$ cat config.mk
export PLATFORM = asap7
export DESIGN_NAME = alu_rr_arbiter_flat
export DESIGN_NICKNAME = d
export VERILOG_FILES = /design/src/rtl/alu_rr_arbiter_if.sv /design/src/rtl/alu_rr_arbiter.sv /design/src/flat_wrapper.sv
export SDC_FILE = /design/constraint.sdc
export NUM_CORES = 1
export LEC_CHECK = 0
export BUFFER_PORTS_ARGS = -buffer_cell BUFx2_ASAP7_75t_R
export CORE_MARGIN = 1
export CORE_UTILIZATION = 56
export CORNER = BC
export CTS_BUF_LIST = BUFx8_ASAP7_75t_R
export DETAILED_ROUTE_END_ITERATION = 8
export HOLD_SLACK_MARGIN = 15.0
export PLACE_DENSITY = 0.95
export SLEW_MARGIN = 20
export SYNTH_ARGS = -nofsm -noshare
export SYNTH_HDL_FRONTEND = slang
export SYNTH_SLANG_ARGS = --single-unit
$ cat constraint.sdc
# times in ps, capacitances in fF
create_clock -name clk -period 371 [get_ports clk]
set_clock_uncertainty 10 [all_clocks]
set_input_delay 55.65 -clock clk [delete_from_list [all_inputs] [get_ports clk]]
set_output_delay 55.65 -clock clk [all_outputs]
set_load 10 [all_outputs]
$ cat src/rtl/alu_rr_arbiter_if.sv
// Bundle of the request, ALU-side and response signals of alu_rr_arbiter.
// The slave modport is the arbiter view; master is the requester/ALU/consumer side.
interface alu_rr_arbiter_if;
  logic        req0_valid;
  logic        req0_ready;
  logic [31:0] req0_a;
  logic [31:0] req0_b;
  logic [10:0] req0_ctl;
  logic        req1_valid;
  logic        req1_ready;
  logic [31:0] req1_a;
  logic [31:0] req1_b;
  logic [10:0] req1_ctl;
  logic [31:0] alu_a;
  logic [31:0] alu_b;
  logic [10:0] alu_op_ctl;
  logic [31:0] alu_z;
  logic        alu_overflow;
  logic        alu_zero;
  logic        alu_carryout;
  logic        rsp_valid;
  logic        rsp_ready;
  logic        rsp_id;
  logic [31:0] rsp_z;
  logic        rsp_overflow;
  logic        rsp_zero;
  logic        rsp_carryout;
  logic        rsp_err;
  logic [31:0] op_count;

  modport slave (
    input  req0_valid, req0_a, req0_b, req0_ctl,
    input  req1_valid, req1_a, req1_b, req1_ctl,
    input  alu_z, alu_overflow, alu_zero, alu_carryout,
    input  rsp_ready,
    output req0_ready, req1_ready,
    output alu_a, alu_b, alu_op_ctl,
    output rsp_valid, rsp_id, rsp_z, rsp_overflow, rsp_zero, rsp_carryout, rsp_err,
    output op_count
  );

  modport master (
    output req0_valid, req0_a, req0_b, req0_ctl,
    output req1_valid, req1_a, req1_b, req1_ctl,
    output alu_z, alu_overflow, alu_zero, alu_carryout,
    output rsp_ready,
    input  req0_ready, req1_ready,
    input  alu_a, alu_b, alu_op_ctl,
    input  rsp_valid, rsp_id, rsp_z, rsp_overflow, rsp_zero, rsp_carryout, rsp_err,
    input  op_count
  );
endinterface

$ cat src/rtl/alu_rr_arbiter.sv
// Round-robin sequencer sharing one external combinational ALU between two
// requesters: accept, hold operands for EXEC_CYCLES, capture, tagged response.
module alu_rr_arbiter #(
  parameter int unsigned EXEC_CYCLES = 1
) (
  input logic              clk,
  input logic              rst_n,
  alu_rr_arbiter_if.slave  bus
);

  typedef enum logic [1:0] {
    ST_IDLE = 2'd0,
    ST_EXEC = 2'd1,
    ST_RESP = 2'd2
  } state_t;

  localparam logic [3:0] CNT_LOAD = 4'(EXEC_CYCLES - 32'd1);

  state_t      r_state;
  logic        r_last_grant;
  logic [3:0]  r_cnt;
  logic        r_id;
  logic [31:0] r_alu_a;
  logic [31:0] r_alu_b;
  logic [10:0] r_alu_op_ctl;
  logic        r_rsp_valid;
  logic [31:0] r_rsp_z;
  logic        r_rsp_overflow;
  logic        r_rsp_zero;
  logic        r_rsp_carryout;
  logic        r_rsp_err;
  logic [31:0] r_op_count;

  logic        w_grant_id;
  logic        w_ready0;
  logic        w_ready1;
  logic        w_accept;
  logic        w_legal;
  logic [31:0] w_sel_a;
  logic [31:0] w_sel_b;
  logic [10:0] w_sel_ctl;

  function automatic logic funct_is_legal(input logic [5:0] funct);
    logic ok;
    case (funct)
      6'b100000, 6'b100010, 6'b100100, 6'b100110, 6'b100101,
      6'b100111, 6'b000000, 6'b000010, 6'b101010, 6'b101011: ok = 1'b1;
      default: ok = 1'b0;
    endcase
    return ok;
  endfunction

  // Grant selection and payload mux; on a tie the requester not served last wins.
  always_comb begin
    w_grant_id = 1'b0;
    w_ready0   = 1'b0;
    w_ready1   = 1'b0;
    if (bus.req0_valid && bus.req1_valid) begin
      w_grant_id = ~r_last_grant;
    end else if (bus.req1_valid) begin
      w_grant_id = 1'b1;
    end else begin
      w_grant_id = 1'b0;
    end
    // Ready is masked while rst_n is low so nothing is offered during reset.
    if (rst_n && (r_state == ST_IDLE) && (bus.req0_valid || bus.req1_valid)) begin
      w_ready0 = ~w_grant_id;
      w_ready1 = w_grant_id;
    end else begin
      w_ready0 = 1'b0;
      w_ready1 = 1'b0;
    end
    w_accept  = w_ready0 | w_ready1;
    w_sel_a   = w_grant_id ? bus.req1_a   : bus.req0_a;
    w_sel_b   = w_grant_id ? bus.req1_b   : bus.req0_b;
    w_sel_ctl = w_grant_id ? bus.req1_ctl : bus.req0_ctl;
    w_legal   = funct_is_legal(r_alu_op_ctl[5:0]);
  end

  // Sequencer FSM: issue, settle countdown, capture, and response handshake.
  always_ff @(posedge clk or negedge rst_n) begin
    if (!rst_n) begin
      r_state        <= ST_IDLE;
      r_last_grant   <= 1'b1;
      r_cnt          <= 4'd0;
      r_id           <= 1'b0;
      r_alu_a        <= 32'd0;
      r_alu_b        <= 32'd0;
      r_alu_op_ctl   <= 11'd0;
      r_rsp_valid    <= 1'b0;
      r_rsp_z        <= 32'd0;
      r_rsp_overflow <= 1'b0;
      r_rsp_zero     <= 1'b0;
      r_rsp_carryout <= 1'b0;
      r_rsp_err      <= 1'b0;
      r_op_count     <= 32'd0;
    end else begin
      case (r_state)
        ST_IDLE: begin
          if (w_accept) begin
            r_alu_a      <= w_sel_a;
            r_alu_b      <= w_sel_b;
            r_alu_op_ctl <= w_sel_ctl;
            r_id         <= w_grant_id;
            r_last_grant <= w_grant_id;
            r_cnt        <= CNT_LOAD;
            r_state      <= ST_EXEC;
          end
        end
        ST_EXEC: begin
          if (r_cnt == 4'd0) begin
            // Unsupported funct codes report zeros regardless of what the ALU drives.
            if (w_legal) begin
              r_rsp_z        <= bus.alu_z;
              r_rsp_overflow <= bus.alu_overflow;
              r_rsp_zero     <= bus.alu_zero;
              r_rsp_carryout <= bus.alu_carryout;
              r_rsp_err      <= 1'b0;
            end else begin
              r_rsp_z        <= 32'd0;
              r_rsp_overflow <= 1'b0;
              r_rsp_zero     <= 1'b0;
              r_rsp_carryout <= 1'b0;
              r_rsp_err      <= 1'b1;
            end
            r_rsp_valid <= 1'b1;
            r_state     <= ST_RESP;
          end else begin
            r_cnt <= r_cnt - 4'd1;
          end
        end
        ST_RESP: begin
          if (bus.rsp_ready) begin
            r_rsp_valid <= 1'b0;
            r_op_count  <= r_op_count + 32'd1;
            r_state     <= ST_IDLE;
          end
        end
        default: begin
          r_rsp_valid <= 1'b0;
          r_state     <= ST_IDLE;
        end
      endcase
    end
  end

  assign bus.req0_ready   = w_ready0;
  assign bus.req1_ready   = w_ready1;
  assign bus.alu_a        = r_alu_a;
  assign bus.alu_b        = r_alu_b;
  assign bus.alu_op_ctl   = r_alu_op_ctl;
  assign bus.rsp_valid    = r_rsp_valid;
  assign bus.rsp_id       = r_id;
  assign bus.rsp_z        = r_rsp_z;
  assign bus.rsp_overflow = r_rsp_overflow;
  assign bus.rsp_zero     = r_rsp_zero;
  assign bus.rsp_carryout = r_rsp_carryout;
  assign bus.rsp_err      = r_rsp_err;
  assign bus.op_count     = r_op_count;

endmodule

$ cat src/flat_wrapper.sv
// flat-port wrapper written by rule: the top's interface ports become plain ports
module alu_rr_arbiter_flat 
#(
  parameter int unsigned EXEC_CYCLES = 1
)
  (clk, rst_n, bus_req0_valid, bus_req0_a, bus_req0_b, bus_req0_ctl, bus_req1_valid, bus_req1_a, bus_req1_b, bus_req1_ctl, bus_alu_z, bus_alu_overflow, bus_alu_zero, bus_alu_carryout, bus_rsp_ready, bus_req0_ready, bus_req1_ready, bus_alu_a, bus_alu_b, bus_alu_op_ctl, bus_rsp_valid, bus_rsp_id, bus_rsp_z, bus_rsp_overflow, bus_rsp_zero, bus_rsp_carryout, bus_rsp_err, bus_op_count);
  alu_rr_arbiter_if bus_i ();
  input logic clk;
  input logic rst_n;
  input wire logic [$bits(bus_i.req0_valid)-1:0] bus_req0_valid;
  input wire logic [$bits(bus_i.req0_a)-1:0] bus_req0_a;
  input wire logic [$bits(bus_i.req0_b)-1:0] bus_req0_b;
  input wire logic [$bits(bus_i.req0_ctl)-1:0] bus_req0_ctl;
  input wire logic [$bits(bus_i.req1_valid)-1:0] bus_req1_valid;
  input wire logic [$bits(bus_i.req1_a)-1:0] bus_req1_a;
  input wire logic [$bits(bus_i.req1_b)-1:0] bus_req1_b;
  input wire logic [$bits(bus_i.req1_ctl)-1:0] bus_req1_ctl;
  input wire logic [$bits(bus_i.alu_z)-1:0] bus_alu_z;
  input wire logic [$bits(bus_i.alu_overflow)-1:0] bus_alu_overflow;
  input wire logic [$bits(bus_i.alu_zero)-1:0] bus_alu_zero;
  input wire logic [$bits(bus_i.alu_carryout)-1:0] bus_alu_carryout;
  input wire logic [$bits(bus_i.rsp_ready)-1:0] bus_rsp_ready;
  output wire logic [$bits(bus_i.req0_ready)-1:0] bus_req0_ready;
  output wire logic [$bits(bus_i.req1_ready)-1:0] bus_req1_ready;
  output wire logic [$bits(bus_i.alu_a)-1:0] bus_alu_a;
  output wire logic [$bits(bus_i.alu_b)-1:0] bus_alu_b;
  output wire logic [$bits(bus_i.alu_op_ctl)-1:0] bus_alu_op_ctl;
  output wire logic [$bits(bus_i.rsp_valid)-1:0] bus_rsp_valid;
  output wire logic [$bits(bus_i.rsp_id)-1:0] bus_rsp_id;
  output wire logic [$bits(bus_i.rsp_z)-1:0] bus_rsp_z;
  output wire logic [$bits(bus_i.rsp_overflow)-1:0] bus_rsp_overflow;
  output wire logic [$bits(bus_i.rsp_zero)-1:0] bus_rsp_zero;
  output wire logic [$bits(bus_i.rsp_carryout)-1:0] bus_rsp_carryout;
  output wire logic [$bits(bus_i.rsp_err)-1:0] bus_rsp_err;
  output wire logic [$bits(bus_i.op_count)-1:0] bus_op_count;
  assign bus_i.req0_valid = bus_req0_valid;
  assign bus_i.req0_a = bus_req0_a;
  assign bus_i.req0_b = bus_req0_b;
  assign bus_i.req0_ctl = bus_req0_ctl;
  assign bus_i.req1_valid = bus_req1_valid;
  assign bus_i.req1_a = bus_req1_a;
  assign bus_i.req1_b = bus_req1_b;
  assign bus_i.req1_ctl = bus_req1_ctl;
  assign bus_i.alu_z = bus_alu_z;
  assign bus_i.alu_overflow = bus_alu_overflow;
  assign bus_i.alu_zero = bus_alu_zero;
  assign bus_i.alu_carryout = bus_alu_carryout;
  assign bus_i.rsp_ready = bus_rsp_ready;
  assign bus_req0_ready = bus_i.req0_ready;
  assign bus_req1_ready = bus_i.req1_ready;
  assign bus_alu_a = bus_i.alu_a;
  assign bus_alu_b = bus_i.alu_b;
  assign bus_alu_op_ctl = bus_i.alu_op_ctl;
  assign bus_rsp_valid = bus_i.rsp_valid;
  assign bus_rsp_id = bus_i.rsp_id;
  assign bus_rsp_z = bus_i.rsp_z;
  assign bus_rsp_overflow = bus_i.rsp_overflow;
  assign bus_rsp_zero = bus_i.rsp_zero;
  assign bus_rsp_carryout = bus_i.rsp_carryout;
  assign bus_rsp_err = bus_i.rsp_err;
  assign bus_op_count = bus_i.op_count;
  alu_rr_arbiter #(.EXEC_CYCLES(EXEC_CYCLES)) u_core (.clk(clk), .rst_n(rst_n), .bus(bus_i));
endmodule
* Word level (Yosys, flattened, before mapping) *
Index checks and enable logic that the tools add are counted.
W data, S select, Z words.

storage, ports and cells
  logic and storage cells = 73
  bits in registers = 152
  output and inout bits = 147
  bits of input ports = 190

cells by class
  $add $sub $neg = 2
  reduce and logical (&&, ||, !) cells = 15
  bitwise gates (word level) = 4
  equal/unequal tests = 15
  multiplexer cells = 23

operators by type and width
  operator                 number
  $mux W32                 3
  $eq A6 B6 Y1 const B     8
  $add A32 B1 Y32 const B  1
  $mux W1                  11
  $mux W11                 1
  $reduce_or A10 Y1        1
  $reduce_and A3 Y1        3
  $mux W4                  2
  $pmux W4 S2              1
  $eq A6 B2 Y1 const B     1
  $logic_not A6 Y1         1
  $mux W2                  3
  $pmux W2 S3              1
  $reduce_and A2 Y1        3
  $logic_not A4 Y1         1
  $ne A2 B1 Y1 const B     2
  $ne A2 B2 Y1 const B     2
  $sub A4 B1 Y4 const B    1
  $logic_and A1 B1 Y1      3
  $not A1 Y1               3
  $pmux W1 S3              1
  $eq A2 B1 Y1 const B     1
  $eq A2 B2 Y1 const B     1
  $logic_not A2 Y1         1
  other kinds (3)          3

* Logic depth before layout (Yosys ltp) *
Gate-level depths: netlist of the first run.

  depth after elaboration = 7
  gate-level depth with buffers = 8
  gate-level depth less buffers = 5

* Worst setup path before layout of the first run *
Ideal clock, no wire load.

  path type = in2out
  from = input port bus_req1_valid
  to = output port bus_req0_ready
  stages on the path = 6
  arrival time = 168.4 ps
  path slack = 136.9 ps
  buffers on the path = 3
  cells stage by stage = INVx1 AO21x1 BUFx2 BUFx2 BUFx2 AND2x2

on the way
  longest elaborated chain between the ends = 4
  elaborated cells between the ends (all ways) = 7

ends and longest elaborated chain
  what                                                   RTL line                                    text
  start, declared                                        flat_wrapper.sv:14                          input wire logic [$bits(bus_i.req1_valid)-1:0] bus_req1_valid;
  $mux W1 / $logic_and A1 B1 Y1 (equally long branches)  alu_rr_arbiter.sv:60, alu_rr_arbiter.sv:58
  $mux W1                                                alu_rr_arbiter.sv:58                        if (bus.req0_valid && bus.req1_valid) begin
  $not A1 Y1                                             alu_rr_arbiter.sv:67                        w_ready0 = ~w_grant_id;
  $mux W1 *                                              alu_rr_arbiter.sv:66                        if (rst_n && (r_state == ST_IDLE) && (bus.req0_valid || bus.req1_valid)) begin
  end, declared                                          flat_wrapper.sv:23                          output wire logic [$bits(bus_i.req0_ready)-1:0] bus_req0_ready;

Mark *: on every way between the ends. The rest lies on a longest branch, timed or not.

* Worst setup path after layout of the first run *
  from = register u_core.r_state[0]
  to = output port bus_req0_ready

on the way
  longest elaborated chain between the ends = 4

ends and longest elaborated chain
  what                               RTL line               text
  start, declared                    alu_rr_arbiter.sv:19   state_t r_state;
  start signal, assigned             alu_rr_arbiter.sv:83   r_state <= ST_IDLE;
  start signal, assigned             alu_rr_arbiter.sv:107  r_state <= ST_EXEC;
  start signal, assigned             alu_rr_arbiter.sv:127  r_state <= ST_RESP;
  $logic_not A2 Y1                   alu_rr_arbiter.sv:66
  $logic_and A1 B1 Y1 (2 in series)  alu_rr_arbiter.sv:66
  $mux W1                            alu_rr_arbiter.sv:66

No other way between the ends.

==> results of run 1 <==
[layout by cell type, fill, tap and decap left out, drive strengths merged]
| cell type | instances |
|---|---|
| NOR2 | 7 |
| AND3 | 4 |
| AOI21 | 76 |
| XNOR2 | 30 |
| OAI22 | 1 |
| AO21 | 7 |
| DFFASRHQN | 152 |
| OAI21 | 4 |
| TIEHI | 152 |
| OR3 | 22 |
| BUF | 361 |
| AND4 | 2 |
| INV | 240 |
| AND2 | 43 |
| OR2 | 5 |
| OR4 | 18 |
| OA211 | 76 |
| AO22 | 35 |
| OA21 | 2 |
| NAND2 | 80 |
| OR5 | 3 |
[routing by layer]
metal	up-vias	share of wire	track usage
M7	-	0	0
M6	0	0	0
M5	0	0.063	0.0434
M4	175	0.18	0.0868
M3	789	0.47	0.237
M2	4745	0.29	0.251
M1	3419	-	-
[Yosys cell counts, types with 3 or more instances]
cell type / count
INVx1: 227
DFFASRHQNx1: 152
NAND2x1: 80
AOI21x1: 76
OA211x2: 76
AND2x2: 43
BUFx2: 43
AO22x1: 35
XNOR2x2: 24
OR3x1: 16
OR4x1: 16
AO21x1: 7
NOR2x1: 7
XNOR2x1: 6
AND3x1: 4
OAI21x1: 4
OR3x2: 4
OR2x2: 3
OR5x1: 3
[where the power goes]
part / total (W) / internal (W) / switching [W]
Sequential: 0.00101 / 0.000845 / 0.000161
Clock: 0.000467 / 0.000225 / 0.000242
Combinational: 0.00154 / 0.000448 / 0.00110
Total: 0.00302 / 0.00152 / 0.00150
[per-stage QoR]
stage,setup slack [ps],utilization
after floorplan,137,-
after global placement,103,0.721
after detailed placement,100,0.721
after CTS,79.8,0.740
after global routing,72.1,0.740
final,78.2,0.740
[cells by family after synthesis]
kind of cell           synth area share
AO/OA/AOI/OAI                     0.204
XOR/XNOR                         0.0421
buffers and inverters             0.115
flip-flops                        0.495
other                          0.000376
AND/OR/NAND/NOR                   0.143
[final cells by class]
| cell class | instances | area, um2 |
|---|---|---|
| clock inverters | 13 | 1.02 |
| fillers | 949 | 53.5 |
| clock buffers | 17 | 2.97 |
| repair buffers | 344 | 25.4 |
| flip-flops and latches | 152 | 57.6 |
| inverters | 227 | 9.93 |
| well taps | 106 | 3.09 |
| tie cells | 152 | 6.65 |
| multi-input cells | 415 | 45.4 |
[worst max-delay path by stage]
stage	startpoint	end	slack, ps	cells past startpoint
after global routing	u_core.r_state[0]$_DFFE_PN0P_	bus_req0_ready	72	4
after global placement	rst_n	u_core.bus.alu_a[30]$_DFFE_PN0P_	103	6
after floorplan	bus_req1_valid	bus_req0_ready	137	6
final	u_core.r_state[0]$_DFFE_PN0P_	bus_req0_ready	78	4
after detailed placement	rst_n	u_core.bus.alu_a[20]$_DFFE_PN0P_	100	6
after CTS	u_core.r_state[0]$_DFFE_PN0P_	bus_req0_ready	80	4
[registers in the layout (all words and copies together), names as in the netlist, 2 cells and up]
| name | count |
|---|---|
| u_core.bus.rsp_z | 32 |
| u_core.r_state | 2 |
| u_core.bus.alu_b | 32 |
| u_core.bus.alu_a | 32 |
| u_core.bus.op_count | 32 |
| u_core.r_cnt | 4 |
| u_core.bus.alu_op_ctl | 11 |
[worst max-delay path: cells and delay by family (launching register included)]
kind,cells,cell delay (ps)
AO/OA/AOI/OAI,1,40
AND/OR/NAND/NOR,2,54
flip-flops,1,52
buffers and inverters,1,26
==> impl_metrics.py, run 1 <==
metrics = {
    "status": {
        "status": "complete, no violations",
    },
    "clocking": {
        "cts.sinks": 152,
        "cts_setup_buffers": 0,
        "clkTransAtPathRegs_ps": 13,
        "clk_path_buf_depth": 2,
        "clock_latency_ps": 48,
        "numCtsBuffers": 17,
        "cts_hold_buf": 0,
        "cts_tree": "done",
        "root_buffer": "BUFx8",
        "cts_max_level": 4,
        "cts_resized": 0,
    },
    "setup_path": {
        "crit_required_ps": 305,
        "slowest_delay_ps": 52,
        "path_common_cell": "AND2x2",
        "path_max_fanout": 20,
        "r2r-start": "u_core.r_state[0]$_DFFE_PN0P_",
        "arrival_ps": 227,
        "r2r_cells": 5,
        "endpoint_kind": "output pin",
        "cp_cell_sequence": "OA211x2 > AND2x2 > AND2x2 > BUFx2",
        "timing.rr.end": "u_core.bus.alu_b[19]$_DFFE_PN0P_",
        "cp_slowest_cell": "DFFASRHQNx1",
        "crit_type": "reg2out",
        "regToRegSetupSlack_ps": 94,
        "cp-start-kind": "flop",
    },
    "placed_design": {
        "port_buffers": 336,
        "post_dp_cell_area_um2": 148,
        "gp_congestion": 0.576,
        "dpl.cell_count": 1396,
        "dp_hpwl_mm": 2.13,
    },
    "drt": {
        "route.detailed.drc": 0,
        "initialDrtViolationCount": 287,
        "ant_nets": 0,
        "wl_m4_um": 497,
        "drt-wirelength-per-cell_um": 1.93,
        "wl_m3_mm": 1.28,
        "vias_per_cell": 6.40,
        "drt-pass1-iter-count": 4,
        "routed_wl_mm": 2.75,
        "m2_length_um": 798,
        "vias": 9128,
    },
    "die": {
        "dieArea_um2": 270,
        "rows": 53,
        "boundaryPins": 337,
        "die_y_um": 16.4,
        "fp.dieW_um": 16.4,
        "core_area_um2": 206,
        "start_util": 0.567,
    },
    "timing": {
        "hold_ws_ps": 22.2,
        "period_minus_slack_ps": 293,
        "finalSetupViolCount": 0,
        "rsz0062_at_grt": "false",
        "fin_crit_sh": 0.789,
        "maxSlewViolCount": 0,
        "tns_ps": 0,
        "slew-limit-headroom": 0.257,
        "fmax_mhz": 3410,
        "tightest_slew_ps": 238,
        "hold_viol": 0,
    },
    "global_route": {
        "overflow": 0,
        "grt_start_max_net_pins": 95,
        "grt_pass1_vias": 9009,
        "grt_pass1_wl_mm": 4.32,
        "globalRouteTotalUtil": 0.124,
    },
    "synthesis": {
        "synth-async-reset-ratio": 1.00,
        "synth.area.top_cells": "DFFASRHQNx1 (49%), INVx1 (8.5%), AOI21x1 (7.6%)",
        "postSynthAreaPerCell_um2": 0.138,
        "yosys_warnings": 1,
        "ys_seq_area_frac": 0.495,
        "ys_ff_latch": 152,
        "yosysTopAreaCell": "DFFASRHQNx1",
        "netlist_instances": 841,
        "ys.flop_type": "DFFASRHQNx1",
        "synth_top_cell_area_share": 0.495,
        "synth_area_um2": 116,
        "ys_types": 28,
    },
    "worst_hold_path": {
        "holdPathStages": 3,
        "hold_path_class": "in2reg",
        "hold_end": "u_core.bus.rsp_z[26]$_DFFE_PN0P_",
        "holdCritStartpoint": "bus_alu_z[26]",
    },
    "power_and_ir_drop": {
        "finalPower_w": 0.00302,
        "max-vdd-ir-drop_mv": 4.77,
        "power_density_nw_per_um2": 19800,
        "p_leak_nw": 74.5,
    },
    "cells_and_area": {
        "drive_gt1_frac": 0.403,
        "final_cell_area_um2": 152,
        "stdcell_count": 1426,
        "nNetsFinal": 1499,
        "n_antenna_cell": 0,
        "syn_to_final_growth_pct": 30.6,
    },
    "job": {
        "drv_cap": 0,
    },
}
(Power assumes the default switching activity.)
==> run 2, diff against run 1 <==
--- a/config.mk
+++ b/config.mk
@@ -7,12 +7,12 @@
 export LEC_CHECK = 0
 export BUFFER_PORTS_ARGS = -buffer_cell BUFx2_ASAP7_75t_R
 export CORE_MARGIN = 1
-export CORE_UTILIZATION = 56
+export CORE_UTILIZATION = 47
 export CORNER = BC
 export CTS_BUF_LIST = BUFx8_ASAP7_75t_R
 export DETAILED_ROUTE_END_ITERATION = 8
 export HOLD_SLACK_MARGIN = 15.0
-export PLACE_DENSITY = 0.95
+export PLACE_DENSITY = 0.91
 export SLEW_MARGIN = 20
 export SYNTH_ARGS = -nofsm -noshare
 export SYNTH_HDL_FRONTEND = slang
==> constraint.sdc (replaced) <==
# times in ps, capacitances in fF
create_clock -name clk -period 260 [get_ports clk]
set_clock_uncertainty 10 [all_clocks]
set_input_delay 39 -clock clk [delete_from_list [all_inputs] [get_ports clk]]
set_output_delay 39 -clock clk [all_outputs]
set_load 10 [all_outputs]
==> run 2 against run 1 <==
Against the previous run:
- sequential power grew 41%
- core utilization shrank 5.7 points
- non-clock buffer count grew 203
- combinational power grew 53%
- final area grew 10%
- total power grew 48%
- die area grew 17%
- wire length grew 11%
- worst setup slack lost 72 ps
- clock-buffer cell count is the same
- sequential share of layout area shrank 3.6 points
- critical path depth is the same
- critical endpoint unchanged
- largest power group unchanged
- highest routed layer unchanged
==> impl_metrics.py, run 2 (same netlist as run 1, synthesis figures left out) <==
metrics = {
    "drt": {
        "drt-wirelength-per-cell_um": 1.86,
        "ant_nets": 0,
        "vias_per_cell": 6.22,
        "drt-pass1-iter-count": 4,
        "vias": 10200,
        "routed_wl_mm": 3.06,
        "initialDrtViolationCount": 235,
        "route.detailed.drc": 0,
    },
    "placed_design": {
        "pre_cts_ws_ps": 23.2,
        "dp_hpwl_mm": 2.16,
        "port_buffers": 336,
        "post_dp_cell_area_um2": 150,
        "gp_congestion": 0.588,
        "dpl.cell_count": 1419,
    },
    "global_route": {
        "grt_start_max_net_pins": 95,
        "overflow": 0,
        "grt_pass1_vias": 9907,
        "grt_pass1_wl_mm": 4.87,
        "globalRouteTotalUtil": 0.118,
    },
    "timing": {
        "fmax_mhz": 3940,
        "period_minus_slack_ps": 254,
        "finalSetupViolCount": 0,
        "fin_ws_ps": 6.39,
        "tightest_slew_ps": 164,
        "tns_ps": 0,
        "hold_viol": 0,
        "fin_crit_sh": 0.975,
        "maxSlewViolCount": 0,
        "slew-limit-headroom": 0.489,
        "rsz0062_at_grt": "false",
    },
    "cells_and_area": {
        "drive_gt1_frac": 0.483,
        "nNetsFinal": 1702,
        "layout_commonest_cell": "BUFx2",
        "n_antenna_cell": 0,
        "stdcell_count": 1641,
        "final_cell_area_um2": 168,
        "most-common-layout-cells": "BUFx2 (524), INVx1 (230), DFFASRHQNx1 (152), TIEHIx1 (152), NAND2x1 (79)",
        "utilization": 0.682,
        "syn_to_final_growth_pct": 44.2,
    },
    "die": {
        "rows": 58,
        "boundaryPins": 337,
        "dieArea_um2": 315,
        "core_area_um2": 246,
        "start_util": 0.473,
        "die_y_um": 17.7,
        "fp.dieW_um": 17.7,
    },
    "setup_path": {
        "crit_type": "reg2out",
        "cp_top_family": "simple AND/OR/NAND/NOR gates",
        "arrival_ps": 205,
        "cp-start-kind": "flop",
        "r2r_cells": 5,
        "timing.rr.end": "u_core.bus.op_count[28]$_DFFE_PN0P_",
        "path_buf_inv": 1,
        "regToRegSetupSlack_ps": 21,
        "r2r-start": "u_core.bus.op_count[3]$_DFFE_PN0P_",
        "cp_slowest_cell": "DFFASRHQNx1",
        "path_max_fanout": 23,
        "slowest_delay_ps": 45,
        "endpoint_kind": "output pin",
        "cp_cell_sequence": "OA211x2 > AND2x4 > AND2x2 > BUFx2",
        "crit_required_ps": 211,
    },
    "clocking": {
        "cts_max_level": 4,
        "clkTransAtPathRegs_ps": 14,
        "clock_latency_ps": 49,
        "clk_path_buf_depth": 2,
        "numCtsBuffers": 17,
        "cts.sinks": 152,
        "root_buffer": "BUFx8",
        "cts_tree": "done",
    },
    "worst_hold_path": {
        "holdPathStages": 4,
        "holdCritStartpoint": "bus_alu_z[27]",
        "hold_end": "u_core.bus.rsp_z[27]$_DFFE_PN0P_",
        "hold_path_class": "in2reg",
    },
    "job": {
        "drv_cap": 0,
    },
    "power_and_ir_drop": {
        "power_density_nw_per_um2": 26600,
        "p_leak_nw": 85.1,
        "max-vdd-ir-drop_mv": 9.27,
    },
    "status": {
        "status": "complete, no violations",
    },
}
==> run 2: changes by cell type in the layout (fill, tap and decap cells not counted), sizes merged <==
cell | previous run | this run
BUF | 361 | 564
CKINVDC | 0 | 1
INV | 240 | 241
==> run 2: final cells by class <==
| class | instances | area (um2) |
|---|---|---|
| Fill cell | 1057 | 78.1 |
| Sequential cell | 152 | 57.6 |
| Multi-Input combinational cell | 415 | 45.5 |
| Timing Repair Buffer | 547 | 40.4 |
| Inverter | 227 | 9.93 |
| Tie cell | 152 | 6.65 |
| Tap cell | 116 | 3.38 |
| Clock buffer | 17 | 2.97 |
| Clock inverter | 15 | 1.46 |
==> run 2: power breakdown <==
part	total, W	leakage (nW)	switching, W	internal (W)
Sequential	0.00142	17.6	0.000218	0.00120
Clock	0.000689	3.50	0.000361	0.000328
Combinational	0.00235	64.0	0.00162	0.000729
==> run 2: worst max-delay path by stage <==
stage / startpoint / end / slack (ps) / cells past startpoint
final: u_core.r_state[0]$_DFFE_PN0P_ / bus_req0_ready / 6 / 4
after global routing: u_core.r_state[0]$_DFFE_PN0P_ / bus_req0_ready / 1 / 4
after CTS: u_core.r_state[0]$_DFFE_PN0P_ / bus_req0_ready / 0.6 / 4
after detailed placement: u_core.bus.op_count[3]$_DFFE_PN0P_ / u_core.bus.op_count[30]$_DFFE_PN0P_ / 23 / 5
after global placement: u_core.bus.op_count[3]$_DFFE_PN0P_ / u_core.bus.op_count[28]$_DFFE_PN0P_ / 24 / 5
after floorplan: u_core.bus.op_count[1]$_DFFE_PN0P_ / u_core.bus.op_count[28]$_DFFE_PN0P_ / 28 / 7
==> run 2: worst min-delay path: stages <==
cell	delay, ps
BUFx2	11
BUFx2	12
AND2x2	13
AO22x1	13
==> run 2: stage by stage <==
step	hold slack [ps]	power, W
finish	17.2	0.00446
global route	15.2	0.00458
CTS	15.0	0.00445
detailed placement	29.3	0.00368
global placement	29.1	0.00365
floorplan	3.21	0.00314
==> run 2: layer usage <==
metal | part of all wire | vias to the layer above | track usage | wire length, um
M1 | - | 3831 | - | -
M2 | 0.30 | 5296 | 0.236 | 918
M3 | 0.49 | 880 | 0.238 | 1490
M4 | 0.15 | 197 | 0.0610 | 457
M5 | 0.061 | 0 | 0.0450 | 185
M6 | 0 | 0 | 0 | 0
M7 | 0 | - | 0 | 0
==> run 2: what timing repair did <==
| action | 4_1_cts | 5_1_grt |
|---|---|---|
| hold buffers | 186 | 3 |
| setup buffers | 0 | 1 |
| resized for setup | 1 | 0 |
| endpoints found under the hold margin | 111 | 4 |
| endpoints found under the setup margin | 1 | 1 |
==> run 3, diff against run 2 <==
--- a/config.mk
+++ b/config.mk
@@ -7,12 +7,12 @@
 export LEC_CHECK = 0
 export BUFFER_PORTS_ARGS = -buffer_cell BUFx2_ASAP7_75t_R
 export CORE_MARGIN = 1
-export CORE_UTILIZATION = 47
+export CORE_UTILIZATION = 46
 export CORNER = BC
-export CTS_BUF_LIST = BUFx8_ASAP7_75t_R
 export DETAILED_ROUTE_END_ITERATION = 8
 export HOLD_SLACK_MARGIN = 15.0
-export PLACE_DENSITY = 0.91
+export PLACE_DENSITY = 0.89
+export RECOVER_POWER = 50
 export SLEW_MARGIN = 20
 export SYNTH_ARGS = -nofsm -noshare
 export SYNTH_HDL_FRONTEND = slang
==> run 3 against run 2 <==
Against the previous run:
- wire length is 28% higher
- final cell count is 14% higher
- critical path depth is 1 higher
- largest power group unchanged
- register-to-register slack worse by 11 ps
- highest routed layer unchanged
- global-route usage is 1.1 points higher
- die area is 1.9% higher
- clock power is 15% higher
- first-iteration DRC count is 21% higher
==> impl_metrics.py, run 3 (same netlist as run 1, synthesis figures left out) <==
metrics = {
    "status": {
        "status": "complete, no violations",
    },
    "worst_hold_path": {
        "holdPathStages": 5,
        "hold_path_class": "in2reg",
    },
    "drt": {
        "ant_nets": 0,
        "m2_length_mm": 1.06,
        "drt-pass1-iter-count": 4,
        "vias_per_cell": 6.41,
        "vias": 12000,
        "wl_m3_mm": 2.04,
        "initialDrtViolationCount": 285,
        "wl_m4_um": 592,
        "route.detailed.drc": 0,
        "routed_wl_mm": 3.90,
        "drt-wirelength-per-cell_um": 2.09,
    },
    "timing": {
        "maxSlewViolCount": 0,
        "slew-limit-headroom": 0.194,
        "tightest_slew_ps": 258,
        "hold_ws_ps": 17.2,
        "period_minus_slack_ps": 255,
        "fin_crit_sh": 0.981,
        "hold_viol": 0,
        "fmax_mhz": 3920,
        "finalSetupViolCount": 0,
        "rsz0062_at_grt": "false",
        "tns_ps": 0,
    },
    "setup_path": {
        "crit_type": "in2async",
        "r2r-start": "u_core.r_state[0]$_DFFE_PN0P_",
        "path_max_fanout": 101,
        "cp-start-kind": "input pin",
        "cp-endpoint": "u_core.r_last_grant$_DFFE_PN1P_",
        "r2r_cells": 6,
        "slowest_delay_ps": 53,
        "cp.depth": 5,
        "crit_start": "rst_n",
        "arrival_ps": 278,
        "endpoint_kind": "asynchronous set/reset pin",
        "cp_slowest_cell": "BUFx2",
        "cp_cell_sequence": "BUFx2 > BUFx2 > BUFx2 > BUFx2 > BUFx6f",
        "timing.rr.end": "u_core.bus.op_count[30]$_DFFE_PN0P_",
        "regToRegSetupSlack_ps": 9,
        "crit_required_ps": 283,
        "cp_top_family": "buffers and inverters",
        "path_buf_inv": 5,
        "path_common_cell": "BUFx2",
    },
    "power_and_ir_drop": {
        "finalPower_w": 0.00490,
        "power_density_nw_per_um2": 26400,
        "p_leak_nw": 96.8,
        "max-vdd-ir-drop_mv": 11.2,
    },
    "job": {
        "drv_cap": 0,
    },
    "global_route": {
        "globalRouteTotalUtil": 0.129,
        "grt_pass1_wl_mm": 5.37,
        "grt_pass1_vias": 10700,
        "grt_start_max_net_pins": 102,
        "overflow": 0,
    },
    "clocking": {
        "cts.sinks": 152,
        "clkTransAtPathRegs_ps": 12,
        "cts_max_level": 4,
        "root_buffer": "BUFx4",
        "clock_latency_ps": 62,
        "clk_path_buf_depth": 2,
        "cts_tree": "done",
        "numCtsBuffers": 17,
    },
    "cells_and_area": {
        "final_cell_area_um2": 186,
        "ff_latch_area_um2": 57.6,
        "nNetsFinal": 1932,
        "drive_gt1_frac": 0.552,
        "fill_cells": 944,
        "syn_to_final_growth_pct": 59.3,
        "utilization": 0.746,
        "most-common-layout-cells": "BUFx2 (754), INVx1 (227), DFFASRHQNx1 (152), TIEHIx1 (152), NAND2x1 (79)",
        "layout_commonest_cell": "BUFx2",
        "multi_input_area_um2": 45.7,
        "n_antenna_cell": 0,
    },
    "placed_design": {
        "port_buffers": 336,
        "post_dp_cell_area_um2": 150,
        "gp_congestion": 0.584,
        "dp_hpwl_mm": 2.13,
    },
    "die": {
        "die_y_um": 17.9,
        "fp.dieW_um": 17.9,
        "dieArea_um2": 321,
        "start_util": 0.468,
        "boundaryPins": 337,
        "rows": 58,
        "core_area_um2": 249,
    },
}
-- run 3: cell types whose count changed in the layout (fill, tap and decap cells not counted), sizes merged --
cell,delta
CKINVDC,+1
INV,-4
BUF,+231
AND2,+1
-- run 3: final cells by class --
class                           count  share of cell area
Sequential cell                   152               0.311
Timing Repair Buffer              776               0.308
Multi-Input combinational cell    416               0.246
Inverter                          227              0.0535
Tie cell                          152              0.0358
Clock buffer                       19              0.0195
Tap cell                          116              0.0182
Clock inverter                     12             0.00825
-- run 3: stage by stage --
stage,setup WS (ps),cells
floorplan,27.8,992
global placement,18.9,1420
detailed placement,18.0,1420
CTS,3.78,1747
global route,2.46,1870
finish,4.87,1870
-- run 3: worst reg2reg max path: cells and delay by family (launching register included) --
kind          cells  stage delay (ps)
simple gates      3              142
flops             1               42
buf+inv           2               30
xor+xnor          1               10
-- run 3: layer usage --
layer,vias up,share of wire,GRT usage
M6,0,0,0
M3,1199,0.52,0.277
M5,0,0.052,0.0390
M2,6267,0.27,0.252
M4,223,0.15,0.0604
M1,4289,-,-
M7,-,0,0
-- run 3: how the worst min path moves through the flow --
stage	from	to
2_1_floorplan	rst_n	u_core.r_last_grant$_DFFE_PN1P_
3_3_place_gp	u_core.bus.alu_a[19]$_DFFE_PN0P_	u_core.bus.alu_a[19]$_DFFE_PN0P_
3_5_place_dp	u_core.bus.alu_b[21]$_DFFE_PN0P_	u_core.bus.alu_b[21]$_DFFE_PN0P_
4_1_cts	bus_req1_a[18]	u_core.bus.alu_a[18]$_DFFE_PN0P_
5_1_grt	bus_alu_z[10]	u_core.bus.rsp_z[10]$_DFFE_PN0P_
6_report	bus_alu_z[10]	u_core.bus.rsp_z[10]$_DFFE_PN0P_
-- run 3: timing repair --
action                                 4_1_cts  5_1_grt
endpoints found under the hold margin      166       88
pin swaps                                    2        1
setup buffers                                2        1
resized for setup                            3        3
cloned                                       1        0
hold buffers                               293      122
setup endpoints to repair                    2        2
-- run 3: where the power goes --
group	internal, W	switching, W
Sequential	0.00121	0.000228
Combinational	0.000937	0.00173
Clock	0.000415	0.000379
